File: src/rtl/program_loader.sv
// Boot loader: pulls a length-prefixed, little-endian word stream from a UART Lite
// over AXI4-Lite reads into instruction BRAM, then releases the core. Option: LOADER_CHECKSUM_EN.
module program_loader #(
  parameter int unsigned MEMORY_WORDS = 32768
) (
  input  logic        clk,
  input  logic        rst,
  output logic [31:0] s_axi_araddr,
  output logic        s_axi_arvalid,
  input  logic        s_axi_arready,
  input  logic [31:0] s_axi_rdata,
  input  logic [1:0]  s_axi_rresp,
  input  logic        s_axi_rvalid,
  output logic        s_axi_rready,
  output logic        p_we,
  output logic [14:0] p_addr,
  output logic [31:0] p_wdata,
  output logic        core_run,
  output logic        done,
  output logic        err
);

  localparam logic [31:0] LIMIT     = 32'(MEMORY_WORDS);
  localparam logic [31:0] ADDR_RX   = 32'h0000_0000;
  localparam logic [31:0] ADDR_STAT = 32'h0000_0008;

  typedef enum logic [3:0] {
    IDLE, ST_AR, ST_R, ST_CHK, RX_AR, RX_R, PUSH, WRITE, FIN, FAIL
  } state_t;

  // Which word of the stream the assembler is currently building.
  typedef enum logic [1:0] {
    PH_HDR, PH_DATA, PH_CSUM
  } phase_t;

  state_t      r_state, w_next;
  phase_t      r_phase, w_phase_next;
  logic        r_status;
  logic [7:0]  r_rx_byte;
  logic [1:0]  r_byte_cnt;
  logic [31:0] r_asm;
  logic [15:0] r_index;
  logic [15:0] r_n;

  logic        w_last_word;
  logic        w_hdr_big;
  logic        w_hdr_zero;

  assign w_last_word = ((r_index + 16'd1) == r_n);
  assign w_hdr_big   = (r_asm > LIMIT);
  assign w_hdr_zero  = (r_asm == '0);

`ifdef LOADER_CHECKSUM_EN
  logic [31:0] r_xor;
  logic        w_csum_ok;
  assign w_csum_ok = (r_asm == r_xor);
`endif

  always_ff @(posedge clk) begin
    if (rst) begin
      r_state <= IDLE;
      r_phase <= PH_HDR;
    end else begin
      r_state <= w_next;
      r_phase <= w_phase_next;
    end
  end

  always_comb begin
    w_next       = r_state;
    w_phase_next = r_phase;
    case (r_state)
      IDLE:   w_next = ST_AR;
      ST_AR:  if (s_axi_arready) w_next = ST_R;
      ST_R:   if (s_axi_rvalid)  w_next = ST_CHK;
      ST_CHK: w_next = r_status ? RX_AR : ST_AR;
      RX_AR:  if (s_axi_arready) w_next = RX_R;
      RX_R:   if (s_axi_rvalid)  w_next = PUSH;
      PUSH:   w_next = (r_byte_cnt == 2'd3) ? WRITE : ST_AR;
      WRITE: begin
        case (r_phase)
          PH_HDR: begin
            if (w_hdr_big) begin
              w_next = FAIL;
            end else if (w_hdr_zero) begin
`ifdef LOADER_CHECKSUM_EN
              w_next       = ST_AR;
              w_phase_next = PH_CSUM;
`else
              w_next = FIN;
`endif
            end else begin
              w_next       = ST_AR;
              w_phase_next = PH_DATA;
            end
          end
          PH_DATA: begin
            if (w_last_word) begin
`ifdef LOADER_CHECKSUM_EN
              w_next       = ST_AR;
              w_phase_next = PH_CSUM;
`else
              w_next = FIN;
`endif
            end else begin
              w_next = ST_AR;
            end
          end
          default: begin
`ifdef LOADER_CHECKSUM_EN
            w_next = w_csum_ok ? FIN : FAIL;
`else
            w_next = FAIL;
`endif
          end
        endcase
      end
      FIN:     w_next = FIN;
      FAIL:    w_next = FAIL;
      default: w_next = IDLE;
    endcase
  end

  always_ff @(posedge clk) begin
    if (rst) begin
      r_status   <= 1'b0;
      r_rx_byte  <= '0;
      r_byte_cnt <= '0;
      r_asm      <= '0;
      r_index    <= '0;
      r_n        <= '0;
    end else begin
      if (r_state == ST_R && s_axi_rvalid) r_status <= s_axi_rdata[0];
      if (r_state == RX_R && s_axi_rvalid) r_rx_byte <= s_axi_rdata[7:0];
      // Shifting in from the top leaves the first byte of each word in bits 7:0.
      if (r_state == PUSH) begin
        r_asm      <= {r_rx_byte, r_asm[31:8]};
        r_byte_cnt <= r_byte_cnt + 2'd1;
      end
      if (r_state == WRITE) begin
        if (r_phase == PH_HDR)  r_n     <= r_asm[15:0];
        if (r_phase == PH_DATA) r_index <= r_index + 16'd1;
      end
    end
  end

`ifdef LOADER_CHECKSUM_EN
  always_ff @(posedge clk) begin
    if (rst) begin
      r_xor <= '0;
    end else if (r_state == WRITE && r_phase == PH_DATA) begin
      r_xor <= r_xor ^ r_asm;
    end
  end
`endif

  always_comb begin
    s_axi_araddr  = (r_state == ST_AR) ? ADDR_STAT : ADDR_RX;
    s_axi_arvalid = (r_state == ST_AR) || (r_state == RX_AR);
    s_axi_rready  = (r_state == ST_R)  || (r_state == RX_R);
    p_we          = (r_state == WRITE) && (r_phase == PH_DATA);
    p_addr        = r_index[14:0];
    p_wdata       = r_asm;
    done          = (r_state == FIN);
    core_run      = (r_state == FIN);
    err           = (r_state == FAIL);
  end

endmodule

File: config.mk
export PLATFORM = asap7
export DESIGN_NAME = program_loader
export DESIGN_NICKNAME = d
export VERILOG_FILES = /design/src/rtl/program_loader.sv
export SDC_FILE = /design/constraint.sdc
export NUM_CORES = 1
export LEC_CHECK = 0
export BUFFER_PORTS_ARGS = -buffer_cell BUFx2_ASAP7_75t_R
export CORE_AREA = 1 1 13.8 10.8
export CORNER = WC
export DETAILED_ROUTE_END_ITERATION = 16
export DIE_AREA = 0 0 14.8 11.8
export HOLD_SLACK_MARGIN = 6.0
export PLACE_DENSITY = 0.79
export SLEW_MARGIN = 15
export SYNTH_ARGS = -nofsm -noshare
export SYNTH_HDL_FRONTEND = slang
export SYNTH_SLANG_ARGS = --single-unit
File: constraint.sdc
# times in ps, capacitances in fF
create_clock -name clk -period 1215 [get_ports clk]
set_input_delay 182.25 -clock clk [delete_from_list [all_inputs] [get_ports clk]]
set_output_delay 182.25 -clock clk [all_outputs]
set_load 5 [all_outputs]
# --- Word level (Yosys, flattened, before mapping) ---
# Index checks and enable logic that the tools add are counted.
totals:
  inputBits: 38
  regBits: 80
  out_inout_bits: 85
  word_cells: 52
classes:
  eq_ne: 15
  addsub: 2
  reduce_logical: 12
  n_lt_le_gt_ge: 1
  bitwise_logic: 2
  muxes: 12
ops:
  columns: ["operator", "n"]
  rows:
  - ["4-bit case mux with 10 select lines", 1]
  - ["32-bit by 16-bit greater-than comparator with 1-bit output, second input constant", 1]
  - ["32-bit zero test", 1]
  - ["4-bit two-way mux", 8]
  - ["16-bit by 1-bit adder with 16-bit output, second input constant", 1]
  - ["16-bit equality test", 1]
  - ["4-bit by 3-bit equality test with 1-bit output, second input constant", 4]
  - ["4-bit by 2-bit equality test with 1-bit output, second input constant", 2]
  - ["4-bit equality test, second input constant", 2]
  - ["2-bit != test, second input constant", 4]
  - ["4-bit case mux with 2 select lines", 1]
  - ["4-bit AND reduction", 2]
  - ["3-bit two-way mux", 2]
  - ["4-bit by 1-bit equality test with 1-bit output, second input constant", 1]
  - ["4-bit zero test", 1]
  - ["2-bit AND reduction", 2]
  - ["1-bit logical AND", 3]
  - ["2-bit by 1-bit adder with 2-bit output, second input constant", 1]
  - ["2-bit equality test, second input constant", 1]
  - ["2-bit zero test", 1]
  - ["1-bit logical OR", 2]
  - ["1-bit NOT", 2]

# --- Depth between registers and ports, before layout ---
# Gate-level depths: netlist (run 1).
depth:
  word_depth: 5
  mapped_depth: 10

# --- Least setup slack after synthesis (run 1) ---
# Ideal clock, no wire load.
synth_timing:
  path_type: "reg2reg"
  from: "reg r_index[1]"
  to: "reg r_state[0]"
  path_buffers: 3
  arrival_ps: 511.4
  setup_ps: 26.8
  synth_period_minus_slack_ps: 538.3
  stages_incl_launch_ff: 11
  setup_slack_ps: 676.7
  path_cell_list: "DFFHQNx1 BUFx6f OR4x1 BUFx6f OR3x1 OR4x1 XNOR2x1 OA211x2 AOI21x1 OA211x2 BUFx6f"
synth_via:
  elab_chain_cells: 5
synth_lines:
  columns: ["item", "line_no", "rtl"]
  rows:
  - ["from (decl)", "42", "logic [15:0] r_index;"]
  - ["from (signal assigned)", "142", "if (r_phase == PH_DATA) r_index <= r_index + 16'd1;"]
  - ["16-bit by 1-bit adder with 16-bit output", "49", "assign w_last_word = ((r_index + 16'd1) == r_n);"]
  - ["16-bit equality test", "49", null]
  - ["4-bit two-way mux", "98", "if (w_last_word) begin"]
  - ["4-bit case mux with 2 select lines", "81", "case (r_phase)"]
  - ["4-bit case mux with 10 select lines", "72", "case (r_state)"]
  - ["to (signal assigned)", "64", "r_state <= w_next;"]
  - ["to (decl)", "36", "state_t r_state, w_next;"]
# Every way passes these cells.
# A chain may end at the register's enable or synchronous reset.

# --- Final worst setup path (run 1) ---
layout_timing:
  from: "reg r_state[3]"
  to: "out p_we"
layout_via:
  elab_chain_cells: 2
layout_lines:
  columns: ["item", "line_no", "rtl"]
  rows:
  - ["4-bit by 3-bit equality test with 1-bit output", "161", "p_we = (r_state == WRITE) && (r_phase == PH_DATA);"]
  - ["1-bit logical AND", "161", null]
  - ["to (decl)", "15", "output logic p_we,"]
# Every way passes these cells.

==> run_summary.xml, run 1 <==
<?xml version="1.0" encoding="UTF-8"?>
<metrics>
  <group name="floorplanning">
    <metric name="top_level_ports" unit="">123</metric>
    <metric name="area_enclosed_by_the_die_boundary" unit="sq um">175</metric>
    <metric name="fp.coreArea" unit="sq um">124</metric>
    <metric name="placement_rows" unit="">36</metric>
    <metric name="die_height" unit="um">11.8</metric>
    <metric name="die_width" unit="um">14.8</metric>
    <metric name="floorplan.initialDensity" unit="%">53.0</metric>
  </group>
  <group name="route">
    <metric name="first_pass_iters" unit="">3</metric>
    <metric name="route.detailed.vias_per_inst" unit="">6.87</metric>
    <metric name="drtAntennaViolNets" unit="">0</metric>
    <metric name="avgRoutedWirePerCell" unit="um">1.83</metric>
    <metric name="drt_iter0_drc" unit="">107</metric>
    <metric name="num_vias" unit="">4166</metric>
    <metric name="drc" unit="">0</metric>
    <metric name="finalWirelength" unit="um">1110</metric>
  </group>
  <group name="cts">
    <metric name="clock_sinks" unit="">80</metric>
    <metric name="ctsResizeCount" unit="">0</metric>
    <metric name="cts-buffers-inserted" unit="">9</metric>
    <metric name="max-clock-path-buffers" unit="">2</metric>
    <metric name="worstSkewPairLatency" unit="ps">95</metric>
    <metric name="clockRootBuffer" unit="">BUFx4</metric>
    <metric name="tritoncts_clock_tree" unit="">done</metric>
    <metric name="cts-htree-levels" unit="">3</metric>
    <metric name="clk_transition_reported_paths" unit="ps">41</metric>
    <metric name="cts_setup_buffers" unit="">0</metric>
    <metric name="cts_hold_fix_bufs" unit="">0</metric>
  </group>
  <group name="synth">
    <metric name="synth_cell_types" unit="">27</metric>
    <metric name="synth_seq_cells" unit="">80</metric>
    <metric name="synth_cells" unit="">559</metric>
    <metric name="syn_area" unit="sq um">65.7</metric>
    <metric name="ys_seq_area_share" unit="%">35.5</metric>
    <metric name="syn-mean-instance-area" unit="sq um">0.118</metric>
    <metric name="synth-warning-count" unit="">1</metric>
  </group>
  <group name="sta">
    <metric name="fin_skew" unit="ps">6.85</metric>
    <metric name="final_hold_viol_count" unit="">0</metric>
    <metric name="normalized_max_slew_margin" unit="%">27.8</metric>
    <metric name="layout_worst_path_cycle_share" unit="%">59.2</metric>
    <metric name="report.final.slew_viol_count" unit="">0</metric>
    <metric name="maxClockFrequency" unit="GHz">1.39</metric>
    <metric name="rsz0062_at_grt" unit="">no</metric>
    <metric name="worst_slew_pin_slew" unit="ps">231</metric>
    <metric name="setup-tns-final" unit="ps">0</metric>
    <metric name="final_period_minus_worst_setup_slack" unit="ps">720</metric>
    <metric name="setup_violations" unit="">0</metric>
  </group>
  <group name="status">
    <metric name="outcome" unit="">finished clean</metric>
  </group>
  <group name="power">
    <metric name="switching_share" unit="%">26.0</metric>
    <metric name="fin_total_pwr" unit="uW">126</metric>
    <metric name="p_seq_share" unit="%">50.2</metric>
    <metric name="power_switching" unit="uW">32.9</metric>
    <metric name="share_clk_of_total_power" unit="%">39.5</metric>
    <metric name="p_int" unit="uW">92.6</metric>
    <metric name="power-per-cell-area" unit="nW/um^2">1910</metric>
    <metric name="p_leak" unit="nW">964</metric>
    <metric name="combPwrFrac" unit="%">10.3</metric>
    <metric name="max-vdd-ir-drop" unit="mV">0.606</metric>
  </group>
  <group name="hold_path">
    <metric name="hold_path_class" unit="">register to register</metric>
  </group>
  <group name="critical_path">
    <metric name="timing.critical_path.fanout_max" unit="">18</metric>
    <metric name="timing.critical_path.from_type" unit="">register</metric>
    <metric name="timing.critical_path.to_type" unit="">output pin</metric>
    <metric name="critPathKind" unit="">register to output pin</metric>
    <metric name="critical_path.slowest_cell" unit="">DFFHQNx1</metric>
    <metric name="critical-path-max-stage-delay" unit="ps">113</metric>
    <metric name="worstPathCellList" unit="">INVx1, OR4x1, OR2x2, INVx1, BUFx2</metric>
    <metric name="critical-path-top-cell-by-count" unit="">INVx1</metric>
    <metric name="cp.arrival" unit="ps">537</metric>
    <metric name="critPathRequiredTime" unit="ps">1033</metric>
  </group>
  <group name="run">
    <metric name="max-cap-violations" unit="">0</metric>
  </group>
  <group name="global_routing">
    <metric name="grt.m3_usage" unit="%">15.1</metric>
    <metric name="grt_util_m4" unit="%">3.87</metric>
    <metric name="grt_start_max_net_pins" unit="">54</metric>
    <metric name="grt.busiest_layer" unit="">M2</metric>
    <metric name="via_count_of_the_first_global_routing_pass" unit="">3937</metric>
    <metric name="global_route.usage.m2" unit="%">17.3</metric>
    <metric name="total_routing_usage_gr" unit="%">7.92</metric>
    <metric name="overflow" unit="">0</metric>
    <metric name="grt_first_pass_wirelength" unit="um">1780</metric>
  </group>
  <group name="finish">
    <metric name="layout_commonest_cell" unit="">DFFHQNx1</metric>
    <metric name="layout.cells.most_common_list" unit="">DFFHQNx1 (80), BUFx2 (68), NAND2x1 (66), OA211x2 (63), INVx1 (61)</metric>
    <metric name="final_core_util" unit="%">53.4</metric>
    <metric name="area.growth.synth_to_final" unit="%">0.778</metric>
    <metric name="sequential_cell_area" unit="sq um">23.3</metric>
    <metric name="insertedDiodeCount" unit="">0</metric>
    <metric name="multiInputGateArea" unit="sq um">29.2</metric>
    <metric name="fill_cells" unit="">639</metric>
    <metric name="layout-drive-gt1-share" unit="%">36.1</metric>
    <metric name="final_net_count" unit="">567</metric>
  </group>
  <group name="placement">
    <metric name="port-buffer-count" unit="">65</metric>
    <metric name="place_hpwl" unit="um">834</metric>
    <metric name="gp_congestion" unit="">0.543</metric>
  </group>
</metrics>
metrics by stage:
stage	setup slack, ps	hold slack (ps)	instances	cell area [sq um]
after global placement	609	96.8	590	63.6
after CTS	494	103	606	66.2
final	495	102	606	66.2
after floorplan	677	94.9	589	67.0
after global routing	472	103	606	66.2
after detailed placement	605	103	590	63.6
flip-flops by register name (all words and copies together), names as in the netlist:
signal	flops
r_index	16
r_rx_byte	8
r_state	4
r_phase	1
p_wdata	32
r_n	16
r_byte_cnt	2
r_status	1
worst max-delay path: cells and delay by family, from the launching register on:
kind                   cells  cell delay, ps
buffers and inverters      3             132
flip-flops                 1             113
AND/OR/NAND/NOR            2             195
cells by family (layout without fill, tap and decap cells):
family          after synthesis  in the layout  share of synthesized area, %
other cells                   1             31                        0.0666
compound gates               89             89                          15.7
simple gates                161            161                          22.1
xor+xnor                     27             27                          6.61
buf+inv                     201            146                          20.0
flops                        80             80                          35.5
layer usage:
| metal | wire (um) | part of all wire (%) | vias up |
|---|---|---|---|
| M1 | - | - | 1644 |
| M4 | 125 | 11 | 68 |
| M2 | 419 | 38 | 2203 |
| M7 | 0 | 0 | - |
| M6 | 0 | 0 | 0 |
| M3 | 509 | 46 | 251 |
| M5 | 56 | 5.0 | 0 |
power by group through the flow:
stage / logic, mW / clock network [mW] / registers (mW)
after detailed placement: 0.0129 / 0 / 0.0662
after CTS: 0.0130 / 0.0502 / 0.0635
after floorplan: 0.0149 / 0 / 0.0650
after global placement: 0.0128 / 0 / 0.0662
final: 0.0130 / 0.0499 / 0.0635
after global routing: 0.0136 / 0.0524 / 0.0636
synth_stat cells:
cell      number  area (sq um)
OA21x2         4         0.408
NOR2x1         8         0.700
BUFx2        134          9.77
TIELOx1        1        0.0437
AND3x1        21          1.84
BUFx6f         4         0.583
NAND2x1       66          5.77
OR3x1         27          2.36
AND5x1         6         0.700
OA211x2       63          7.35
INVx1         62          2.71
XNOR2x1        1         0.175
OAI22x1        1         0.146
AND4x1         8         0.816
XOR2x2         4         0.642
OAI21x1        9          1.05
AO21x1         5         0.437
AO221x1        1         0.146
XNOR2x2       22          3.53
BUFx3          1        0.0875
OR5x1          1         0.117
AND2x2         6         0.525
DFFHQNx1      80          23.3
AOI21x1        5         0.583
OR4x1          9         0.919
AOI211x1       1         0.175
OR2x2          9         0.787
worst paths after layout:
check / cells past startpoint / startpoint / slack (ps) / endpoint
setup / recovery: 5 / r_state[3] / 495 / p_we
setup reg to reg: 7 / r_index[1] / 634 / r_state[0]
hold reg to reg: 2 / r_byte_cnt[1] / 102 / r_byte_cnt[1]
hold / removal: 2 / r_byte_cnt[1] / 102 / r_byte_cnt[1]
layout make-up:
class                           instances  area share (%)
Clock buffer                           12            2.88
Clock inverter                          4           0.991
Inverter                               62            4.12
Multi-Input combinational cell        277            44.1
Sequential cell                        80            35.2
Tap cell                               72            3.17
Tie cell                               31            2.05
Timing Repair Buffer                   68            7.49
Power figures use the tool's default switching activity.
==> run 2: changes to the inputs <==
--- a/config.mk
+++ b/config.mk
@@ -6,12 +6,12 @@
 export NUM_CORES = 1
 export LEC_CHECK = 0
 export BUFFER_PORTS_ARGS = -buffer_cell BUFx2_ASAP7_75t_R
-export CORE_AREA = 1 1 13.8 10.8
+export CORE_AREA = 1 1 14.4 11.3
 export CORNER = WC
 export DETAILED_ROUTE_END_ITERATION = 16
-export DIE_AREA = 0 0 14.8 11.8
+export DIE_AREA = 0 0 15.4 12.3
 export HOLD_SLACK_MARGIN = 6.0
-export PLACE_DENSITY = 0.79
+export PLACE_DENSITY = 0.76
 export SLEW_MARGIN = 15
 export SYNTH_ARGS = -nofsm -noshare
 export SYNTH_HDL_FRONTEND = slang
==> constraint.sdc (replaced) <==
# times in ps, capacitances in fF
create_clock -name clk -period 620 [get_ports clk]
set_input_delay 93 -clock clk [delete_from_list [all_inputs] [get_ports clk]]
set_output_delay 93 -clock clk [all_outputs]
set_load 5 [all_outputs]
==> run 2 against run 1 <==
Net effect:
- worst hold slack worse by 84 ps
- first-iteration DRC count is 25% higher
- clock-buffer cell count stayed put
- total power is 96% higher
- critical endpoint unchanged
- critical path type unchanged
- clock skew is 1.1 ps higher
- via count is 0.74% lower
- sequential share of layout area is 0.29 points lower
==> run_summary.xml, run 2 (same netlist as run 1, synthesis figures left out) <==
<?xml version="1.0" encoding="UTF-8"?>
<metrics>
  <group name="global_routing">
    <metric name="grt_start_max_net_pins" unit="">48</metric>
    <metric name="overflow" unit="">0</metric>
    <metric name="via_count_of_the_first_global_routing_pass" unit="">3918</metric>
    <metric name="grt_first_pass_wirelength" unit="um">1850</metric>
    <metric name="total_routing_usage_gr" unit="%">7.48</metric>
  </group>
  <group name="floorplanning">
    <metric name="fp.coreArea" unit="sq um">133</metric>
    <metric name="top_level_ports" unit="">123</metric>
    <metric name="placement_rows" unit="">37</metric>
    <metric name="die_width" unit="um">15.4</metric>
    <metric name="floorplan.initialDensity" unit="%">49.3</metric>
    <metric name="area_enclosed_by_the_die_boundary" unit="sq um">189</metric>
    <metric name="die_height" unit="um">12.3</metric>
  </group>
  <group name="critical_path">
    <metric name="timing.critical_path.fanout_max" unit="">18</metric>
    <metric name="cp.arrival" unit="ps">495</metric>
    <metric name="critPathRequiredTime" unit="ps">527</metric>
    <metric name="worstPathCellList" unit="">INVx1, OR4x1, OR2x2, INVx1, BUFx2</metric>
    <metric name="critical_path.slowest_cell" unit="">DFFHQNx1</metric>
    <metric name="critical-path-max-stage-delay" unit="ps">114</metric>
    <metric name="timing.critical_path.from_type" unit="">register</metric>
    <metric name="timing.critical_path.to_type" unit="">output pin</metric>
    <metric name="critical-path-top-cell-by-count" unit="">INVx1</metric>
    <metric name="critPathKind" unit="">register to output pin</metric>
  </group>
  <group name="status">
    <metric name="outcome" unit="">finished clean</metric>
  </group>
  <group name="cts">
    <metric name="cts-htree-levels" unit="">3</metric>
    <metric name="cts_setup_buffers" unit="">0</metric>
    <metric name="ctsResizeCount" unit="">0</metric>
    <metric name="clk_transition_reported_paths" unit="ps">39</metric>
    <metric name="max-clock-path-buffers" unit="">2</metric>
    <metric name="worstSkewPairLatency" unit="ps">97</metric>
    <metric name="tritoncts_clock_tree" unit="">done</metric>
    <metric name="cts_hold_fix_bufs" unit="">0</metric>
    <metric name="clock_sinks" unit="">80</metric>
    <metric name="clockRootBuffer" unit="">BUFx4</metric>
    <metric name="cts-buffers-inserted" unit="">9</metric>
  </group>
  <group name="power">
    <metric name="p_leak" unit="nW">975</metric>
    <metric name="power-per-cell-area" unit="nW/um^2">3710</metric>
    <metric name="max-vdd-ir-drop" unit="mV">1.41</metric>
  </group>
  <group name="route">
    <metric name="drc" unit="">0</metric>
    <metric name="finalWirelength" unit="um">1140</metric>
    <metric name="num_vias" unit="">4135</metric>
    <metric name="route.detailed.vias_per_inst" unit="">6.73</metric>
    <metric name="first_pass_iters" unit="">4</metric>
    <metric name="drtAntennaViolNets" unit="">0</metric>
    <metric name="avgRoutedWirePerCell" unit="um">1.86</metric>
    <metric name="drt_iter0_drc" unit="">134</metric>
  </group>
  <group name="placement">
    <metric name="port-buffer-count" unit="">65</metric>
    <metric name="gp_congestion" unit="">0.521</metric>
    <metric name="total_cell_area_at_the_placement_stage" unit="sq um">64.2</metric>
    <metric name="place.detailed.instances" unit="">598</metric>
    <metric name="place_hpwl" unit="um">868</metric>
  </group>
  <group name="sta">
    <metric name="layout_worst_path_cycle_share" unit="%">94.9</metric>
    <metric name="report.final.slew_viol_count" unit="">0</metric>
    <metric name="final_period_minus_worst_setup_slack" unit="ps">588</metric>
    <metric name="worst_slew_pin_slew" unit="ps">210</metric>
    <metric name="timing.hold.ws" unit="ps">17.7</metric>
    <metric name="fin_skew" unit="ps">7.99</metric>
    <metric name="setup_violations" unit="">0</metric>
    <metric name="maxClockFrequency" unit="GHz">1.70</metric>
    <metric name="setup-tns-final" unit="ps">0</metric>
    <metric name="rsz0062_at_grt" unit="">no</metric>
    <metric name="final_hold_viol_count" unit="">0</metric>
    <metric name="normalized_max_slew_margin" unit="%">34.4</metric>
  </group>
  <group name="finish">
    <metric name="layout.cells.most_common_list" unit="">DFFHQNx1 (80), BUFx2 (73), NAND2x1 (66), OA211x2 (63), INVx1 (61)</metric>
    <metric name="design_area" unit="sq um">66.8</metric>
    <metric name="fill_cells" unit="">660</metric>
    <metric name="insertedDiodeCount" unit="">0</metric>
    <metric name="largest_reg_flops" unit="">32</metric>
    <metric name="final_net_count" unit="">573</metric>
    <metric name="layout-drive-gt1-share" unit="%">36.9</metric>
    <metric name="area.growth.synth_to_final" unit="%">1.62</metric>
    <metric name="final_cell_count_no_fill" unit="">614</metric>
    <metric name="layout_commonest_cell" unit="">DFFHQNx1</metric>
  </group>
  <group name="run">
    <metric name="max-cap-violations" unit="">0</metric>
  </group>
  <group name="hold_path">
    <metric name="hold_path_class" unit="">input port to register</metric>
  </group>
</metrics>
-- run 2: worst paths after layout --
| path | from | to | slack, ps | depth (start not counted) |
|---|---|---|---|---|
| max | r_state[3] | p_we | 32 | 5 |
| min | rst | r_state[2] | 18 | 2 |
| max reg2reg | r_index[2] | r_state[0] | 83 | 7 |
| min reg2reg | r_byte_cnt[1] | r_byte_cnt[1] | 98 | 2 |
-- run 2: routing by layer --
layer  share of wire (%)  GRT usage [%]  up-vias  routed length [um]
M1                     -              -     1656                   -
M2                    42           17.5     2183                 483
M3                    44           13.4      234                 506
M4                   9.2           3.38       62                 105
M5                   4.3           2.44        0                  49
M6                     0              0        0                   0
M7                     0              0        -                   0
-- run 2: layout make-up --
| class | count | area (sq um) | area share [%] |
|---|---|---|---|
| flip-flops and latches | 80 | 23.3 | 34.9 |
| well taps | 74 | 2.16 | 3.23 |
| clock buffers | 12 | 1.91 | 2.86 |
| repair buffers | 74 | 5.44 | 8.15 |
| tie cells | 31 | 1.36 | 2.03 |
| inverters | 62 | 2.73 | 4.08 |
| clock inverters | 4 | 0.671 | 1.00 |
| multi-input cells | 277 | 29.2 | 43.7 |
-- run 2: critical path, delay by kind of cell, from the launching register on --
| kind | cells | cell delay [ps] |
|---|---|---|
| flip-flops | 1 | 114 |
| buffers and inverters | 3 | 135 |
| AND/OR/NAND/NOR | 2 | 149 |
-- run 2: where the power goes --
group / switching, mW / leakage, nW / internal (mW)
Clock: 0.0467 / 44.6 / 0.0519
Combinational: 0.0159 / 729 / 0.00828
Sequential: 0.00279 / 201 / 0.121
Total: 0.0655 / 975 / 0.182
-- run 2: through the flow --
step	power, mW	setup slack, ps	utilization, %
floorplan	0.156	81.7	-
global placement	0.154	88.1	48.2
detailed placement	0.154	85.7	48.2
CTS	0.249	27.9	50.1
global route	0.254	5.23	50.1
finish	0.248	31.8	50.1
